## src/rtl/alu_pkg.sv

```systemverilog
// alu_pkg: shared widths, opcodes, flag indices, the request bundle type and
// the response-slot state encoding for the mini_alu sharing arbiter.
package alu_pkg;

  localparam int unsigned ALU_W      = 32;
  localparam int unsigned ALU_OP_W   = 4;
  localparam int unsigned ALU_FLAG_W = 4;

  localparam logic [ALU_OP_W-1:0] ALU_OP_ADD   = 4'b0000;
  localparam logic [ALU_OP_W-1:0] ALU_OP_SUB   = 4'b0001;
  localparam logic [ALU_OP_W-1:0] ALU_OP_AND   = 4'b0010;
  localparam logic [ALU_OP_W-1:0] ALU_OP_OR    = 4'b0011;
  localparam logic [ALU_OP_W-1:0] ALU_OP_XOR   = 4'b0100;
  localparam logic [ALU_OP_W-1:0] ALU_OP_PASSB = 4'b0101;

  localparam int unsigned FLAG_N = 3;
  localparam int unsigned FLAG_Z = 2;
  localparam int unsigned FLAG_V = 1;
  localparam int unsigned FLAG_C = 0;

  typedef struct packed {
    logic [ALU_W-1:0]    a;
    logic [ALU_W-1:0]    b;
    logic                cin;
    logic [ALU_OP_W-1:0] opcode;
  } alu_req_t;

  typedef enum logic {
    ST_IDLE = 1'b0,
    ST_FULL = 1'b1
  } arb_state_t;

endpackage

```

## src/rtl/alu_rr_pick.sv

```systemverilog
// alu_rr_pick: 2-way grant selection.
//   req0, req1  : request valids
//   last_grant  : port granted on the most recent transfer
//   gnt_valid   : some request is present
//   gnt         : granted port (0 when nothing is requested)
// PRIO_FIXED=0 alternates on conflict, PRIO_FIXED=1 always favours port 0.
module alu_rr_pick #(
  parameter int PRIO_FIXED = 0
) (
  input  logic req0,
  input  logic req1,
  input  logic last_grant,
  output logic gnt_valid,
  output logic gnt
);

  always_comb begin
    gnt_valid = req0 | req1;
    gnt       = 1'b0;
    if (req0 && req1) begin
      gnt = (PRIO_FIXED != 0) ? 1'b0 : ~last_grant;
    end else if (req1) begin
      gnt = 1'b1;
    end
  end

endmodule

```

## src/rtl/mini_alu.sv

```systemverilog
// mini_alu: 32-bit combinational ALU.
//   a, b, cin, opcode -> y, flags {N,Z,V,C}
//   ADD: a+b+cin; SUB: a+~b+cin (cin=1 for a plain subtract, C = no-borrow);
//   AND/OR/XOR/PASSB are logical, V=C=0. Unknown opcodes give y=0.
module mini_alu
  import alu_pkg::*;
(
  input  logic [ALU_W-1:0]      a,
  input  logic [ALU_W-1:0]      b,
  input  logic                  cin,
  input  logic [ALU_OP_W-1:0]   opcode,
  output logic [ALU_W-1:0]      y,
  output logic [ALU_FLAG_W-1:0] flags
);

  logic [ALU_W:0] sum;
  logic           v;
  logic           c;

  always_comb begin
    sum = '0;
    y   = '0;
    v   = 1'b0;
    c   = 1'b0;
    case (opcode)
      ALU_OP_ADD: begin
        sum = {1'b0, a} + {1'b0, b} + {{ALU_W{1'b0}}, cin};
        y   = sum[ALU_W-1:0];
        c   = sum[ALU_W];
        v   = (a[ALU_W-1] == b[ALU_W-1]) && (y[ALU_W-1] != a[ALU_W-1]);
      end
      ALU_OP_SUB: begin
        sum = {1'b0, a} + {1'b0, ~b} + {{ALU_W{1'b0}}, cin};
        y   = sum[ALU_W-1:0];
        c   = sum[ALU_W];
        v   = (a[ALU_W-1] != b[ALU_W-1]) && (y[ALU_W-1] != a[ALU_W-1]);
      end
      ALU_OP_AND:   y = a & b;
      ALU_OP_OR:    y = a | b;
      ALU_OP_XOR:   y = a ^ b;
      ALU_OP_PASSB: y = b;
      default:      y = '0;
    endcase
    flags         = '0;
    flags[FLAG_N] = y[ALU_W-1];
    flags[FLAG_Z] = (y == '0);
    flags[FLAG_V] = v;
    flags[FLAG_C] = c;
  end

endmodule

```

## src/rtl/alu_share_arbiter.sv

```systemverilog
// alu_share_arbiter: shares one mini_alu between port 0 (integer issue) and
// port 1 (microcode sequencer), registering the result into a single
// valid/ready response slot (1-cycle latency, one op per cycle sustained).
//   clk, reset (sync, active-high)
//   r0_*/r1_* : valid/ready request ports with a, b, cin, opcode
//   rsp_*     : valid/ready response with owner id, y and flags {N,Z,V,C}
// Optional feature macro ALU_ARB_STATS_EN adds saturating 16-bit counters
// grant_cnt0, grant_cnt1 (transfers per port) and conflict_cnt (cycles with
// both ports valid while the slot could accept).
module alu_share_arbiter
  import alu_pkg::*;
#(
  parameter int PRIO_FIXED = 0,
  parameter int DATA_W     = 32
) (
  input  logic                  clk,
  input  logic                  reset,
  input  logic                  r0_valid,
  output logic                  r0_ready,
  input  logic [DATA_W-1:0]     r0_a,
  input  logic [DATA_W-1:0]     r0_b,
  input  logic                  r0_cin,
  input  logic [ALU_OP_W-1:0]   r0_opcode,
  input  logic                  r1_valid,
  output logic                  r1_ready,
  input  logic [DATA_W-1:0]     r1_a,
  input  logic [DATA_W-1:0]     r1_b,
  input  logic                  r1_cin,
  input  logic [ALU_OP_W-1:0]   r1_opcode,
  output logic                  rsp_valid,
  input  logic                  rsp_ready,
  output logic                  rsp_id,
  output logic [DATA_W-1:0]     rsp_y,
  output logic [ALU_FLAG_W-1:0] rsp_flags
`ifdef ALU_ARB_STATS_EN
  ,
  output logic [15:0]           grant_cnt0,
  output logic [15:0]           grant_cnt1,
  output logic [15:0]           conflict_cnt
`endif
);

  if (DATA_W != ALU_W) begin : g_bad_width
    $error("alu_share_arbiter: DATA_W must equal the mini_alu width");
  end

  arb_state_t            state_q, state_d;
  logic                  last_grant_q;
  logic                  can_accept;
  logic                  pick_valid;
  logic                  pick;
  logic                  accept;
  alu_req_t              req0, req1, req_sel;
  logic [ALU_W-1:0]      alu_y;
  logic [ALU_FLAG_W-1:0] alu_flags;

  assign req0 = '{a: r0_a, b: r0_b, cin: r0_cin, opcode: r0_opcode};
  assign req1 = '{a: r1_a, b: r1_b, cin: r1_cin, opcode: r1_opcode};

  alu_rr_pick #(
    .PRIO_FIXED(PRIO_FIXED)
  ) u_pick (
    .req0      (r0_valid),
    .req1      (r1_valid),
    .last_grant(last_grant_q),
    .gnt_valid (pick_valid),
    .gnt       (pick)
  );

  // pick is 0 when nobody requests, so port 0 feeds the ALU while idle.
  assign req_sel = pick ? req1 : req0;

  mini_alu u_alu (
    .a     (req_sel.a),
    .b     (req_sel.b),
    .cin   (req_sel.cin),
    .opcode(req_sel.opcode),
    .y     (alu_y),
    .flags (alu_flags)
  );

  // State register.
  always_ff @(posedge clk) begin
    if (reset) begin
      state_q <= ST_IDLE;
    end else begin
      state_q <= state_d;
    end
  end

  // Next-state logic.
  always_comb begin
    state_d = state_q;
    case (state_q)
      ST_IDLE: if (accept) state_d = ST_FULL;
      ST_FULL: begin
        if (accept)         state_d = ST_FULL;
        else if (rsp_ready) state_d = ST_IDLE;
      end
      default: state_d = ST_IDLE;
    endcase
  end

  // Output / handshake logic. Readies are masked by reset so nothing is
  // accepted during the reset cycle.
  always_comb begin
    rsp_valid  = (state_q == ST_FULL);
    can_accept = (state_q == ST_IDLE) || ((state_q == ST_FULL) && rsp_ready);
    accept     = can_accept && pick_valid && !reset;
    r0_ready   = accept && (pick == 1'b0);
    r1_ready   = accept && (pick == 1'b1);
  end

  // Response slot and arbitration history; y/flags hold when the slot drains.
  always_ff @(posedge clk) begin
    if (reset) begin
      last_grant_q <= 1'b1;
      rsp_id       <= 1'b0;
      rsp_y        <= '0;
      rsp_flags    <= '0;
    end else if (accept) begin
      last_grant_q <= pick;
      rsp_id       <= pick;
      rsp_y        <= alu_y;
      rsp_flags    <= alu_flags;
    end
  end

`ifdef ALU_ARB_STATS_EN
  always_ff @(posedge clk) begin
    if (reset) begin
      grant_cnt0   <= '0;
      grant_cnt1   <= '0;
      conflict_cnt <= '0;
    end else begin
      if (r0_valid && r0_ready && (grant_cnt0 != '1)) grant_cnt0 <= grant_cnt0 + 16'd1;
      if (r1_valid && r1_ready && (grant_cnt1 != '1)) grant_cnt1 <= grant_cnt1 + 16'd1;
      if (r0_valid && r1_valid && can_accept && (conflict_cnt != '1))
        conflict_cnt <= conflict_cnt + 16'd1;
    end
  end
`endif

endmodule

```

## config.mk

```make
export PLATFORM = ihp-sg13g2
export DESIGN_NAME = alu_share_arbiter
export DESIGN_NICKNAME = d
export VERILOG_FILES = /design/src/rtl/alu_pkg.sv /design/src/rtl/alu_rr_pick.sv /design/src/rtl/mini_alu.sv /design/src/rtl/alu_share_arbiter.sv
export SDC_FILE = /design/constraint.sdc
export NUM_CORES = 1
export LEC_CHECK = 0
export BUFFER_PORTS_ARGS = -buffer_cell sg13g2_buf_2
export CORE_ASPECT_RATIO = 1.4
export CORE_MARGIN = 17
export CORE_UTILIZATION = 35
export DETAILED_ROUTE_END_ITERATION = 6
export HOLD_SLACK_MARGIN = 0.1
export PLACE_DENSITY = 0.62
export SYNTH_ARGS = -nofsm -noshare
export SYNTH_HDL_FRONTEND = slang
export SYNTH_SLANG_ARGS = --single-unit
```

## constraint.sdc

```tcl
create_clock -name clk -period 2.95 [get_ports clk]
set_clock_uncertainty 0.1 [all_clocks]
set_input_delay 0.1475 -clock clk [delete_from_list [all_inputs] [get_ports clk]]
set_output_delay 0.1475 -clock clk [all_outputs]
set_load 0.02 [all_outputs]
```

Word-level counts from Yosys, hierarchy flattened
Cells that the tools add are included.
Widths: inputs -> output; s select.
{"block": "word_totals", "reg_bits": 39, "latch_bits": 0, "ramBits": 0, "rom_bits": 0, "input_bits": 143, "output_inout_bits": 40, "elab_cells": 48, "mem_count": 0}
{"block": "op_classes", "add_sub_neg": 4, "multipliers": 0, "div": 0, "n_lt_le_gt_ge": 0, "eq_ne": 9, "n_shift": 0, "muxes": 10, "bitwise": 8, "n_reduce_logical": 12}
{"op": "$pmux 32 s6", "count": 1}
{"op": "$mux 69", "count": 1}
{"op": "$add 32x32->33", "count": 2}
{"op": "$add 33x1->33", "count": 2}
{"op": "$and 32x32->32", "count": 1}
{"op": "$logic_not 32->1", "count": 1}
{"op": "$not 32->32", "count": 1}
{"op": "$or 32x32->32", "count": 1}
{"op": "$xor 32x32->32", "count": 1}
{"op": "$eq 4x2->1 const B", "count": 2}
{"op": "$eq 4x3->1 const B", "count": 2}
{"op": "$logic_and 1x1->1", "count": 8}
{"op": "$pmux 1 s2", "count": 3}
{"op": "$mux 1", "count": 5}
{"op": "$eq 4x1->1 const B", "count": 1}
{"op": "$logic_not 4->1", "count": 1}
{"op": "$ne 1x1->1", "count": 3}
{"op": "$not 1->1", "count": 3}
{"op": "$eq 1x1->1", "count": 1}
{"op": "$logic_not 1->1", "count": 1}
{"op": "$logic_or 1x1->1", "count": 1}
{"op": "$or 1x1->1", "count": 1}

Longest topological paths before layout
Gate-level depths: netlist of the first run.
{"block": "logic_depth", "word_depth": 9, "mapped_depth": 25, "depth_no_buf": 15}

Modules after synthesis
From an unflattened synthesis of the first run, not the netlist that was laid out.
{"block": "unflattened", "cells_unflattened": 1356, "area_unflattened_um2": 15272.1}
{"module": "mini_alu", "instances": 1, "cells_each": 1093, "area_each_um2": 10647.2, "seq_area_each_um2": 0.0}
{"module": "alu_share_arbiter", "instances": 1, "cells_each": 260, "area_each_um2": 4601.3, "seq_area_each_um2": 1910.6}
{"module": "alu_rr_pick", "instances": 1, "cells_each": 3, "area_each_um2": 23.6, "seq_area_each_um2": 0.0}

Worst setup path after synthesis of the first run
No wires, ideal clock.
{"block": "synth_path", "path_kind": "reg2reg", "from": "register last_grant_q", "to": "register rsp_flags[2]", "setup_time_ps": 127, "arrival_time_ps": 2636, "slack_ps": 87, "path_stages_with_launch": 22, "n_path_buf": 6, "cell_sequence": "dfrbpq_1 > buf_8 > and2_2 > buf_8 > nor2_2 > buf_8 > buf_8 > buf_4 > mux2_1 > buf_1 > xor2_1 > xnor2_1 > a221oi_1 > nand4_1 > or4_1 > nor4_1 > nand4_1 > nor4_1 > and4_1 > nand4_1 > or4_1 > o21ai_1"}
{"block": "synth_between", "elab_chain_cells": 8, "elab_cells_between_ends": 19}
{"element": "start, declared", "line": "alu_share_arbiter.sv:48", "text": "logic last_grant_q;"}
{"element": "start signal, assigned", "line": "alu_share_arbiter.sv:122", "text": "last_grant_q <= pick;"}
{"element": "$not 1->1 (*)", "line": "alu_rr_pick.sv:21", "text": "gnt = (PRIO_FIXED != 0) ? 1'b0 : ~last_grant;"}
{"element": "$mux 1 (*)", "line": "alu_rr_pick.sv:20", "text": "if (req0 && req1) begin"}
{"element": "$mux 69 (*)", "line": "alu_share_arbiter.sv:71", "text": "assign req_sel = pick ? req1 : req0;"}
{"element": "$not 32->32", "line": "mini_alu.sv:33", "text": "sum = {1'b0, a} + {1'b0, ~b} + {{ALU_W{1'b0}}, cin};"}
{"element": "$add 32x32->33", "line": "mini_alu.sv:33"}
{"element": "$add 33x1->33", "line": "mini_alu.sv:33"}
{"element": "$pmux 32 s6 (*)", "line": "mini_alu.sv:25", "text": "case (opcode)"}
{"element": "$logic_not 32->1 (*)", "line": "mini_alu.sv:46", "text": "flags[FLAG_Z] = (y == '0);"}
{"element": "end signal, assigned", "line": "alu_share_arbiter.sv:125", "text": "rsp_flags <= alu_flags;"}
{"element": "end, declared", "line": "alu_share_arbiter.sv:34", "text": "output logic [ALU_FLAG_W-1:0] rsp_flags"}
Mark *: on every way between the ends. The rest lies on a longest branch, timed or not.
A chain may end at the register's enable or synchronous reset.

Worst setup path in the final report of the first run
Ends and elaborated chain as after synthesis.

==> results.md, run 1 <==
* Vias at approximately 15000
* Dpl cells at 2241
* Warnings from Yosys at 1
* Clock Pin Slew Worst Setup and Hold Paths at 0.04 ns
* Starting density of the core at between 30% and 40%
* Root Buffer: buf_8
* WP data arrival at 3.06 ns
* Avg Cell Area, Syn at 10.9 µm²
* Mux cell area share after synthesis at approximately 5.6%
* Reg2reg start: last_grant_q
* PnR worst setup slack at -0.148 ns
* Seq cells post-synth at 38
* Endpoint, Worst Hold: rsp_y[4]
* Port bufs at 182
* DP HPWL at slightly above 50 mm
* Final Slew Violations at 0
* Fmax at ~320 MHz
* Die Y at roughly 300 µm
* Tap cells at 0
* Reg-to-Reg End: rsp_flags[2]
* Initial antenna violation count at 0
* Most frequent cells in the layout: buf_1 (508), buf_2 (270), o21ai_1 (219)
* Register-to-Register Path Depth at 22
* Bufs and invs on worst path at 7
* Netlist cell types at 39
* Seq/Total Area, Yosys at about a tenth
* Crit. Startpoint: last_grant_q
* First-pass GRT wire length at 92.1 mm
* Die area at 70700 µm²
* Top cell family by delay on the critical path: simple AND/OR/NAND/NOR gates
* Critical path's slowest cell: or4_1
* Startpoint type of the worst setup path: flop
* Max_cap viols at 0
* Area delta synth->final at 26.6%
* Vias per inst at about 6.4
* Tot Pwr at roughly 3 mW
* Hold WC Path Type: flop to flop
* XOR/XNOR Fraction of Synth Area at 3.95%
* Hold Crit Start: rsp_y[4]
* Final min period at about 3.1 ns
* Iter 0 DRT Violations at approximately 1100
* Num rows at between 70 and 80
* Period Utilization, post-route at 105%
* Ys flop type: dfrbpq_1
* Max-fanout violation count at 0
* Routed WL per cell at 26.4 µm
* Routed wire length at 61.0 mm
* Inserted Diodes at 0
* Non-Filler Instances at around 2300
* Leakage at between 1500 and 2000 nW
* Pwr/cell area at about 120 nW/µm²
* Vias in the first global route at 13700
* Die W at roughly 230 µm
* Final nets at about 2500
* Core area at 52300 µm²
* Peak supply drop at ~6 mV
* Total Routing Usage GR at a little over a tenth
* Gate Count Post-Synth at between 1500 and 2000
* Crit Path Max Fanout at 8
* Longest Clk Path Bufs at 2
* Slew @ Worst Pin at ~0.36 ns
* Most common cell after layout, fill and taps aside: buf_1
* Simple-gate share of the synthesized area at a little over a third
* Largest family of logic cells by synthesized area: simple AND/OR/NAND/NOR gates
* Mapped Area at ~19000 µm²
* Status: finished with violations
* IO Count at 183
* CTS tree: built
* Gpl congestion at ~0.54
* Slew margin rel. at between 80 and 90%
* Failing checks: setup timing
* Final ANT Viol Nets at 0
* CTS H-tree lvls at 3
* Worst-path cell chain: and2_2, nor2_2, buf_8, buf_16, mux2_1, and2_2, a22oi_1, buf_8, o21ai_1, buf_2, a21o_1, nand4_1, buf_4, a22oi_1, or4_1, a221oi_1, buf_2, buf_1, or2_1, nand4_1, or4_1, o21ai_1
* CTS Sinks at 38
* Worst path max stage delay at 0.24 ns
* Pre-Repair DR Iteration Count at 5
* Hold Path Cell Cnt at 2
* CTS Buf Count at 9
* Reg2reg setup slack at -0.15 ns
* Largest net degree at the start of global routing at 9
* Crit path kind: flop to flop
* Post-layout utilization of the core at a little under half
* Final-report hold violation count at 0
* Post-synthesis compound-gate area fraction at approximately 28%
* Ratio of cells with drive above 1 in the final layout at about 16%
* GRT overflow at 0
* Clock latency on the worst-skew pair at approximately 0.18 ns
* CP endpoint kind: flop
* WP data required at 2.91 ns
* Unrepaired setup endpoints after global routing: yes
* Filler cells at 3467
* Final setup vio count at 5
* DRC viols at 0
[routing by layer]
layer   part of all wire [%]  routed length [µm]  track usage, %
Metal4                   9.8                6010            1.13
Metal2                    52               31700            29.0
Metal3                    38               23300            15.0
Metal5                 0.069                  42               0
[worst max path at each step]
stage | to | cells after the start | slack (ns)
2_1_floorplan | rsp_flags[2] | 21 | 0.09
3_3_place_gp | rsp_flags[2] | 17 | -0.30
3_5_place_dp | rsp_flags[2] | 20 | -0.38
4_1_cts | rsp_flags[2] | 18 | -0.1
5_1_grt | rsp_flags[2] | 21 | -0.34
6_report | rsp_flags[2] | 22 | -0.15
[cells by family after synthesis]
family	after synthesis
other	1
and+or+nand+nor	744
DFF	38
buffers and inverters	322
AOI/OAI and AO/OA	506
muxes	57
xor gates and xnor gates	51
[stage by stage]
step                setup slack, ns  setup TNS, ns  hold slack [ns]  cell area (µm²)
finish                       -0.148         -0.360            0.196            23700
global route                 -0.336          -1.33            0.214            23700
CTS                         -0.0972         -0.115            0.199            23300
detailed placement           -0.380          -1.46            0.189            22600
global placement             -0.296         -0.977            0.186            22600
floorplan                    0.0866              0            0.198            19000
[what timing repair did]
| action | CTS | global route |
|---|---|---|
| hold buffers | 2 | 0 |
| setup buffers | 34 | 24 |
| setup endpoints to repair | 8 | 10 |
| endpoints found under the hold margin | 1 | 0 |
| gates resized for setup | 42 | 43 |
| pin swaps | 53 | 64 |
[sequential cells by signal, indices dropped and copies added (netlist names)]
signal	cells
rsp_flags	3
rsp_id	1
last_grant_q	1
rsp_valid	1
rsp_y	32
[final cells by class]
type / count / area (µm²) / share of cell area [%]
multi-input combinational: 1358 / 14100 / 59.4
timing repair buffer: 817 / 6990 / 29.5
sequential: 38 / 1860 / 7.85
inverter: 49 / 278 / 1.17
tie: 38 / 276 / 1.16
clock buffer: 9 / 212 / 0.894
clock inverter: 2 / 10.9 / 0.0459
[power by group]
| group | switching, mW | internal (mW) |
|---|---|---|
| sequential | 0.0177 | 0.751 |
| combinational | 0.989 | 0.791 |
| clock | 0.163 | 0.226 |
[cell usage after synthesis, types with 2 or more instances]
cell      number  area, µm²
dfrbpq_1      38       1860
nor3_1        65        590
nand3_1       84        762
and2_1        51        463
a22oi_1       47        510
mux2_1        56       1020
buf_8         20        472
a21oi_2        4       58.1
nor4_1        23        250
buf_2         48        435
and3_1        21        267
nand2b_1      78        708
buf_1        174       1260
a21o_1        46        584
inv_1         48        261
nand4_1       52        566
and4_1        13        189
a221oi_1      72       1050
xnor2_1       28        406
nor4_2         2       43.5
buf_16         3        136
or2_1         21        191
nor2_1       110        798
nand3b_1      32        406
xor2_1        23        334
nand2_1      136        987
or4_1         14        203
nor2b_1       31        281
a21oi_1      118       1070
o21ai_1      219       1990
buf_4         28        406
or3_1          7       88.9
[worst register-to-register path, delay by kind of cell (launching register included)]
family          cells  stage delay [ns]
compound gates      6             0.67
buf+inv             7             0.76
flops               1             0.19
mux                 1             0.15
simple gates        8             1.11
No activity file was read; power rests on OpenSTA's default activity.
==> run 2: changes to the inputs <==
==> constraint.sdc (replaced) <==
create_clock -name clk -period 2.95 [get_ports clk]
set_clock_uncertainty 0.1 [all_clocks]
set_input_delay 0.59 -clock clk [delete_from_list [all_inputs] [get_ports clk]]
set_output_delay 0.59 -clock clk [all_outputs]
set_load 0.02 [all_outputs]
==> run 2 against run 1 <==
  * The flow still finishes with violations (setup timing)
  * Final cell count grew 7.2%
  * Sequential power is essentially flat
  * Final area grew 5.0%
  * Non-clock buffer count grew 166
  * Flip-flop and latch count is the same
  * Via count grew 3.4%
  * Core utilization grew 2.3 points
  * Critical path type is now primary input to flop
  * Largest power group unchanged
==> results.md, run 2 (synthesized netlist as in run 1, its figures left out) <==
* Reg-to-Reg End: rsp_flags[2]
* Crit. Startpoint: r0_valid
* Final Slew Violations at 0
* WP data arrival at roughly 3.3 ns
* Reg2reg start: last_grant_q
* WP data required at between 2 and 3 ns
* Peak supply drop at roughly 3.2 mV
* Period Utilization, post-route at 115%
* Final setup vio count at 12
* Total Routing Usage GR at about 11%
* Ratio of cells with drive above 1 in the final layout at 14.9%
* Crit Path Max Fanout at 7
* Endpoint, Worst Hold: rsp_y[19]
* Largest net degree at the start of global routing at 9
* Largest register FFs at 32
* Tap cells at 0
* Largest registers: rsp_y: 32 flops, rsp_flags: 3 flops
* Core area at approximately 52000 µm²
* Most common cell after layout, fill and taps aside: buf_1
* Worst slack, placed at -0.757 ns
* Die Y at about 310 µm
* Slew margin rel. at approximately 80%
* Hold Crit Start: rsp_y[19]
* Inserted Diodes at 0
* DP HPWL at roughly 53 mm
* Final nets at roughly 2600
* Gpl congestion at between 0.5 and 0.6
* Iter 0 DRT Violations at approximately 1100
* Register-to-Register Path Depth at 22
* DRC viols at 0
* Failing checks: setup timing
* Pwr/cell area at around 120 nW/µm²
* Top cell family by delay on the critical path: simple AND/OR/NAND/NOR gates
* Max_cap viols at 0
* Pre-Repair DR Iteration Count at 5
* Final-report hold violation count at 0
* Status: finished with violations
* Vias at between 15000 and 20000
* Setup total negative slack at -2.63 ns
* Die W at 230 µm
* Clock latency on the worst-skew pair at around 0.17 ns
* Startpoint type of the worst setup path: primary input
* Slew @ Worst Pin at approximately 0.45 ns
* Crit path kind: primary input to flop
* Final min period at between 3 and 4 ns
* Area delta synth->final at 32.9%
* Hold WC Path Type: flop to flop
* CP endpoint kind: flop
* Longest Clk Path Bufs at 2
* Crit-path most repeated cell: o21ai_1
* Vias per inst at between 6 and 7
* Final ANT Viol Nets at 0
* Routed wire length at between 60 and 70 mm
* Routed WL per cell at approximately 25 µm
* Unrepaired setup endpoints after global routing: yes
* Vias in the first global route at approximately 14000
* Hold_ws at between 0.15 and 0.2 ns
* Starting density of the core at 35.8%
* Root Buffer: buf_8
* Top reg by flops: rsp_y
* Critical path's slowest cell: o21ai_1
* Num rows at slightly above 70
* Clock Pin Slew Worst Setup and Hold Paths at around 0.030 ns
* CTS Sinks at 38
* Leakage at approximately 1800 nW
* PnR worst setup slack at -0.438 ns
* CTS H-tree lvls at 3
* Worst-path cell chain: buf_16, and2_2, buf_8, buf_4, buf_2, o21ai_1, a221oi_1, buf_1, or3_1, a21o_2, o21ai_1, buf_1, a21oi_1, or3_1, nor4_2, nand4_1, nor4_1, and4_1, nand4_1, or4_1, o21ai_1
* IO Count at ~180
* CTS Buf Count at 9
* Most frequent cells in the layout: buf_1 (668), buf_2 (273), o21ai_1 (219)
* Port bufs at roughly 180
* Fmax at between 200 and 300 MHz
* Hold Path Cell Cnt at 2
* Reg2reg setup slack at -0.28 ns
* Initial antenna violation count at 0
* Filler cells at ~3400
* GRT overflow at 0
* CTS Hold Buffers Added at 0
* First-pass GRT wire length at around 94 mm
* Worst path max stage delay at roughly 0.21 ns
* Die area at ~70000 µm²
* CTS tree: built
* Max-fanout violation count at 0
* Bufs and invs on worst path at 6
==> run 2: report_power, final <==
part	internal, mW	total [mW]	switching, mW
Sequential	0.751	0.771	0.0192
Clock	0.226	0.370	0.143
Combinational	0.825	1.82	0.998
Total	1.80	2.96	1.16
==> run 2: worst reg2reg max path: stages, from the launching register on <==
cell and delay [ns]:
dfrbpq_1 0.22, buf_2 0.12, nand2_2 0.10, buf_1 0.09, a221oi_1 0.16, o21ai_1 0.13, a221oi_1 0.20, buf_2 0.15
buf_1 0.07, a221oi_1 0.06, buf_2 0.11, buf_1 0.07, o21ai_1 0.14, buf_1 0.10, a21oi_1 0.06, or3_1 0.17
nor4_2 0.12, nand4_1 0.15, nor4_1 0.18, and4_1 0.19, nand4_1 0.12, or4_1 0.21, o21ai_1 0.08
==> run 2: timing repair <==
item | CTS | global route
pin swaps | 70 | 42
gates cloned | 0 | 0
resized for setup | 51 | 22
endpoints found under the hold margin | 0 | 0
setup buffers | 54 | 18
endpoints found under the setup margin | 13 | 15
==> run 2: layout make-up <==
type / count / area (µm²) / area share (%)
Inverter: 49 / 274 / 1.10
Sequential cell: 38 / 1860 / 7.47
Clock buffer: 9 / 212 / 0.852
Tie cell: 38 / 276 / 1.11
Clock inverter: 2 / 10.9 / 0.0437
Timing Repair Buffer: 983 / 8200 / 32.9
Multi-Input combinational cell: 1358 / 14100 / 56.5
==> run 2: worst max-delay path by stage <==
| stage | to | slack (ns) | depth (start not counted) |
|---|---|---|---|
| floorplan | rsp_flags[2] | -0.27 | 22 |
| global placement | rsp_flags[2] | -0.73 | 20 |
| detailed placement | rsp_flags[2] | -0.76 | 20 |
| CTS | rsp_flags[2] | -0.39 | 20 |
| global route | rsp_flags[2] | -0.59 | 25 |
| finish | rsp_flags[2] | -0.44 | 21 |
==> run 2: through the flow <==
step           total power [mW]  util [%]  area, µm²  instances
3_5_place_dp               2.48      45.5      23800       2396
4_1_cts                    2.92      47.2      24700       2460
3_3_place_gp               2.45      45.5      23800       2396
5_1_grt                    3.16      47.6      24900       2477
6_report                   2.96      47.6      24900       2477
2_1_floorplan              1.88         -      19100       1756
==> run 2: routing by layer <==
| metal | GRT usage, % | wire, µm |
|---|---|---|
| Metal5 | 0 | 57 |
| Metal4 | 0.752 | 5950 |
| Metal2 | 30.6 | 33100 |
| Metal3 | 14.7 | 22800 |
==> run 3: changes to the inputs <==
--- a/config.mk
+++ b/config.mk
@@ -11,7 +11,7 @@
 export CORE_UTILIZATION = 35
 export DETAILED_ROUTE_END_ITERATION = 6
 export HOLD_SLACK_MARGIN = 0.1
-export PLACE_DENSITY = 0.62
+export PLACE_DENSITY = 0.52
 export SYNTH_ARGS = -nofsm -noshare
 export SYNTH_HDL_FRONTEND = slang
 export SYNTH_SLANG_ARGS = --single-unit
==> run 3 against run 2 <==
  * Final area is 0.57% higher
  * The flow still finishes with violations (setup timing)
  * Die area unchanged
  * Critical path depth up 6
  * Core utilization rose by 0.27 points
  * Final cell count is essentially flat
  * Clock power is 1% higher
  * Sequential power barely moved
  * Largest cell class unchanged
  * Critical endpoint is now rsp_y[24]
  * Non-clock buffer count is 2 lower
  * Critical path type unchanged
  * Power is 0.88% higher
  * Setup slack lost 0.12 ns
  * Flip-flop and latch count stayed put
  * Hold slack got worse by 0.0019 ns
==> results.md, run 3 (synthesized netlist as in run 1, its figures left out) <==
* Max_cap viols at 0
* CTS H-tree lvls at 3
* Max-fanout violation count at 0
* Final ANT Viol Nets at 0
* Top reg by flops: rsp_y
* DRC viols at 0
* CTS tree: built
* Tap cells at 0
* Slew margin rel. at a little under nine tenths
* WP data arrival at about 3.5 ns
* Vias in the first global route at about 14000
* Ratio of cells with drive above 1 in the final layout at 14.6%
* GR Metal4 Demand/Resource at 0.516%
* Peak supply drop at around 11 mV
* Port bufs at 182
* Metal3 usage at ~15%
* CP endpoint kind: flop
* Period Utilization, post-route at 119%
* Vias per inst at about 6.1
* CTS Hold Buffers Added at 0
* Unrepaired setup endpoints after global routing: yes
* Routed WL per cell at ~25 µm
* WP data required at slightly below 3 ns
* PnR worst setup slack at -0.558 ns
* Failing checks: setup timing
* Gr busiest metal: Metal2
* Pwr/cell area at between 100 and 150 nW/µm²
* CTS Sinks at 38
* Crit path kind: primary input to flop
* Initial antenna violation count at 0
* Worst slack, placed at -1.03 ns
* Largest register FFs at 32
* Fmax at around 290 MHz
* Final Slew Violations at 0
* Leakage at ~1800 nW
* Starting density of the core at roughly 36%
* Reg2reg setup slack at -0.35 ns
* CTS Buf Count at 9
* Reg-to-Reg End: rsp_y[24]
* Gpl congestion at approximately 0.52
* Crit. Startpoint: r0_a[3]
* Routed wire length at ~62 mm
* First-pass GRT wire length at between 90 and 100 mm
* Most common cell after layout, fill and taps aside: buf_1
* Fin area at ~25000 µm²
* Longest Clk Path Bufs at 2
* Num rows at between 70 and 80
* Vias at ~15000
* Status: finished with violations
* Iter 0 DRT Violations at around 1300
* Root Buffer: buf_8
* Register-to-Register Path Depth at 25
* Dpl cells at 2414
* Final-report hold violation count at 0
* Metal2 Use GR at a little under a third
* Hold WC Path Type: flop to flop
* Startpoint type of the worst setup path: primary input
* Endpoint, Worst Hold: rsp_y[19]
* Die Y at roughly 310 µm
* Most frequent cells in the layout: buf_1 (669), buf_2 (265), o21ai_1 (219)
* Crit Path Max Fanout at 4
* Final min period at approximately 3.5 ns
* Area delta synth->final at 33.7%
* Slew @ Worst Pin at ~0.34 ns
* Core area at around 52000 µm²
* Hold Crit Start: rsp_y[19]
* Reg2reg start: last_grant_q
* Die area at about 71000 µm²
* Final setup vio count at 12
* IO Count at 183
* Inserted Diodes at 0
* Largest registers: rsp_y: 32 flops, rsp_flags: 3 flops
* Largest net degree at the start of global routing at 9
* Final nets at 2618
* DP HPWL at ~54 mm
* Non-Filler Instances at 2475
* Clock latency on the worst-skew pair at around 0.17 ns
* Clock Pin Slew Worst Setup and Hold Paths at roughly 0.03 ns
* Die W at 230 µm
* Total Routing Usage GR at a little under an eighth
* Hold Path Cell Cnt at 2
* Placement Cell Area at approximately 24000 µm²
* Pre-Repair DR Iteration Count at 5
* GRT overflow at 0
==> run 3: how the worst max path moves through the flow <==
stage | to | slack (ns)
after floorplan | rsp_flags[2] | -0.27
after global placement | rsp_flags[2] | -0.99
after detailed placement | rsp_flags[2] | -1.03
after CTS | rsp_flags[2] | -0.49
after global routing | rsp_y[24] | -0.72
final | rsp_y[24] | -0.56
==> run 3: report_power, final <==
| group | total (mW) | switching, mW | internal [mW] |
|---|---|---|---|
| clock network | 0.374 | 0.147 | 0.226 |
| registers | 0.771 | 0.0193 | 0.751 |
| logic | 1.85 | 1.00 | 0.844 |
| total | 2.99 | 1.17 | 1.82 |
==> run 3: area by class of cell <==
cell class                      instances  area [µm²]
Inverter                               49         278
Timing Repair Buffer                  981        8320
Fill cell                            3564       27200
Tie cell                               38         276
Sequential cell                        38        1860
Multi-Input combinational cell       1358       14100
Clock buffer                            9         212
Clock inverter                          2        10.9
==> run 3: worst max-delay path, cell delays in order <==
cell	delay, ns
buf_8	0.06
xnor2_1	0.14
buf_1	0.09
nand3b_1	0.10
o21ai_1	0.18
a221oi_1	0.16
buf_2	0.12
buf_8	0.08
a21oi_2	0.10
a221oi_1	0.10
buf_2	0.11
a21o_1	0.12
buf_1	0.07
a221oi_1	0.21
nor3_1	0.09
or4_1	0.21
a221oi_1	0.19
buf_1	0.13
buf_2	0.08
buf_1	0.07
buf_1	0.08
buf_1	0.06
buf_1	0.06
buf_1	0.07
buf_1	0.06
buf_1	0.07
o21ai_1	0.05
==> run 3: repair_timing <==
item / 4_1_cts / 5_1_grt
setup endpoints to repair: 14 / 17
pin swaps: 49 / 47
gates resized for setup: 41 / 33
hold endpoints to repair: 0 / 0
setup buffers: 46 / 19
==> run 3: per-layer routing <==
metal	part of all wire [%]	wire length [µm]
Metal5	0.074	46
Metal4	7.1	4410
Metal3	38	23800
Metal2	55	34100
==> run 3: metrics by stage <==
step                      power, mW  hold WS (ns)  utilization [%]  TNS, ns
after floorplan                1.88         0.221                -   -0.717
after global placement         2.48         0.185             45.8    -7.78
after detailed placement       2.51         0.188             45.8    -8.77
after CTS                      2.94         0.197             47.3    -3.82
after global routing           3.20         0.211             47.9    -6.29
final                          2.99         0.193             47.9    -3.73
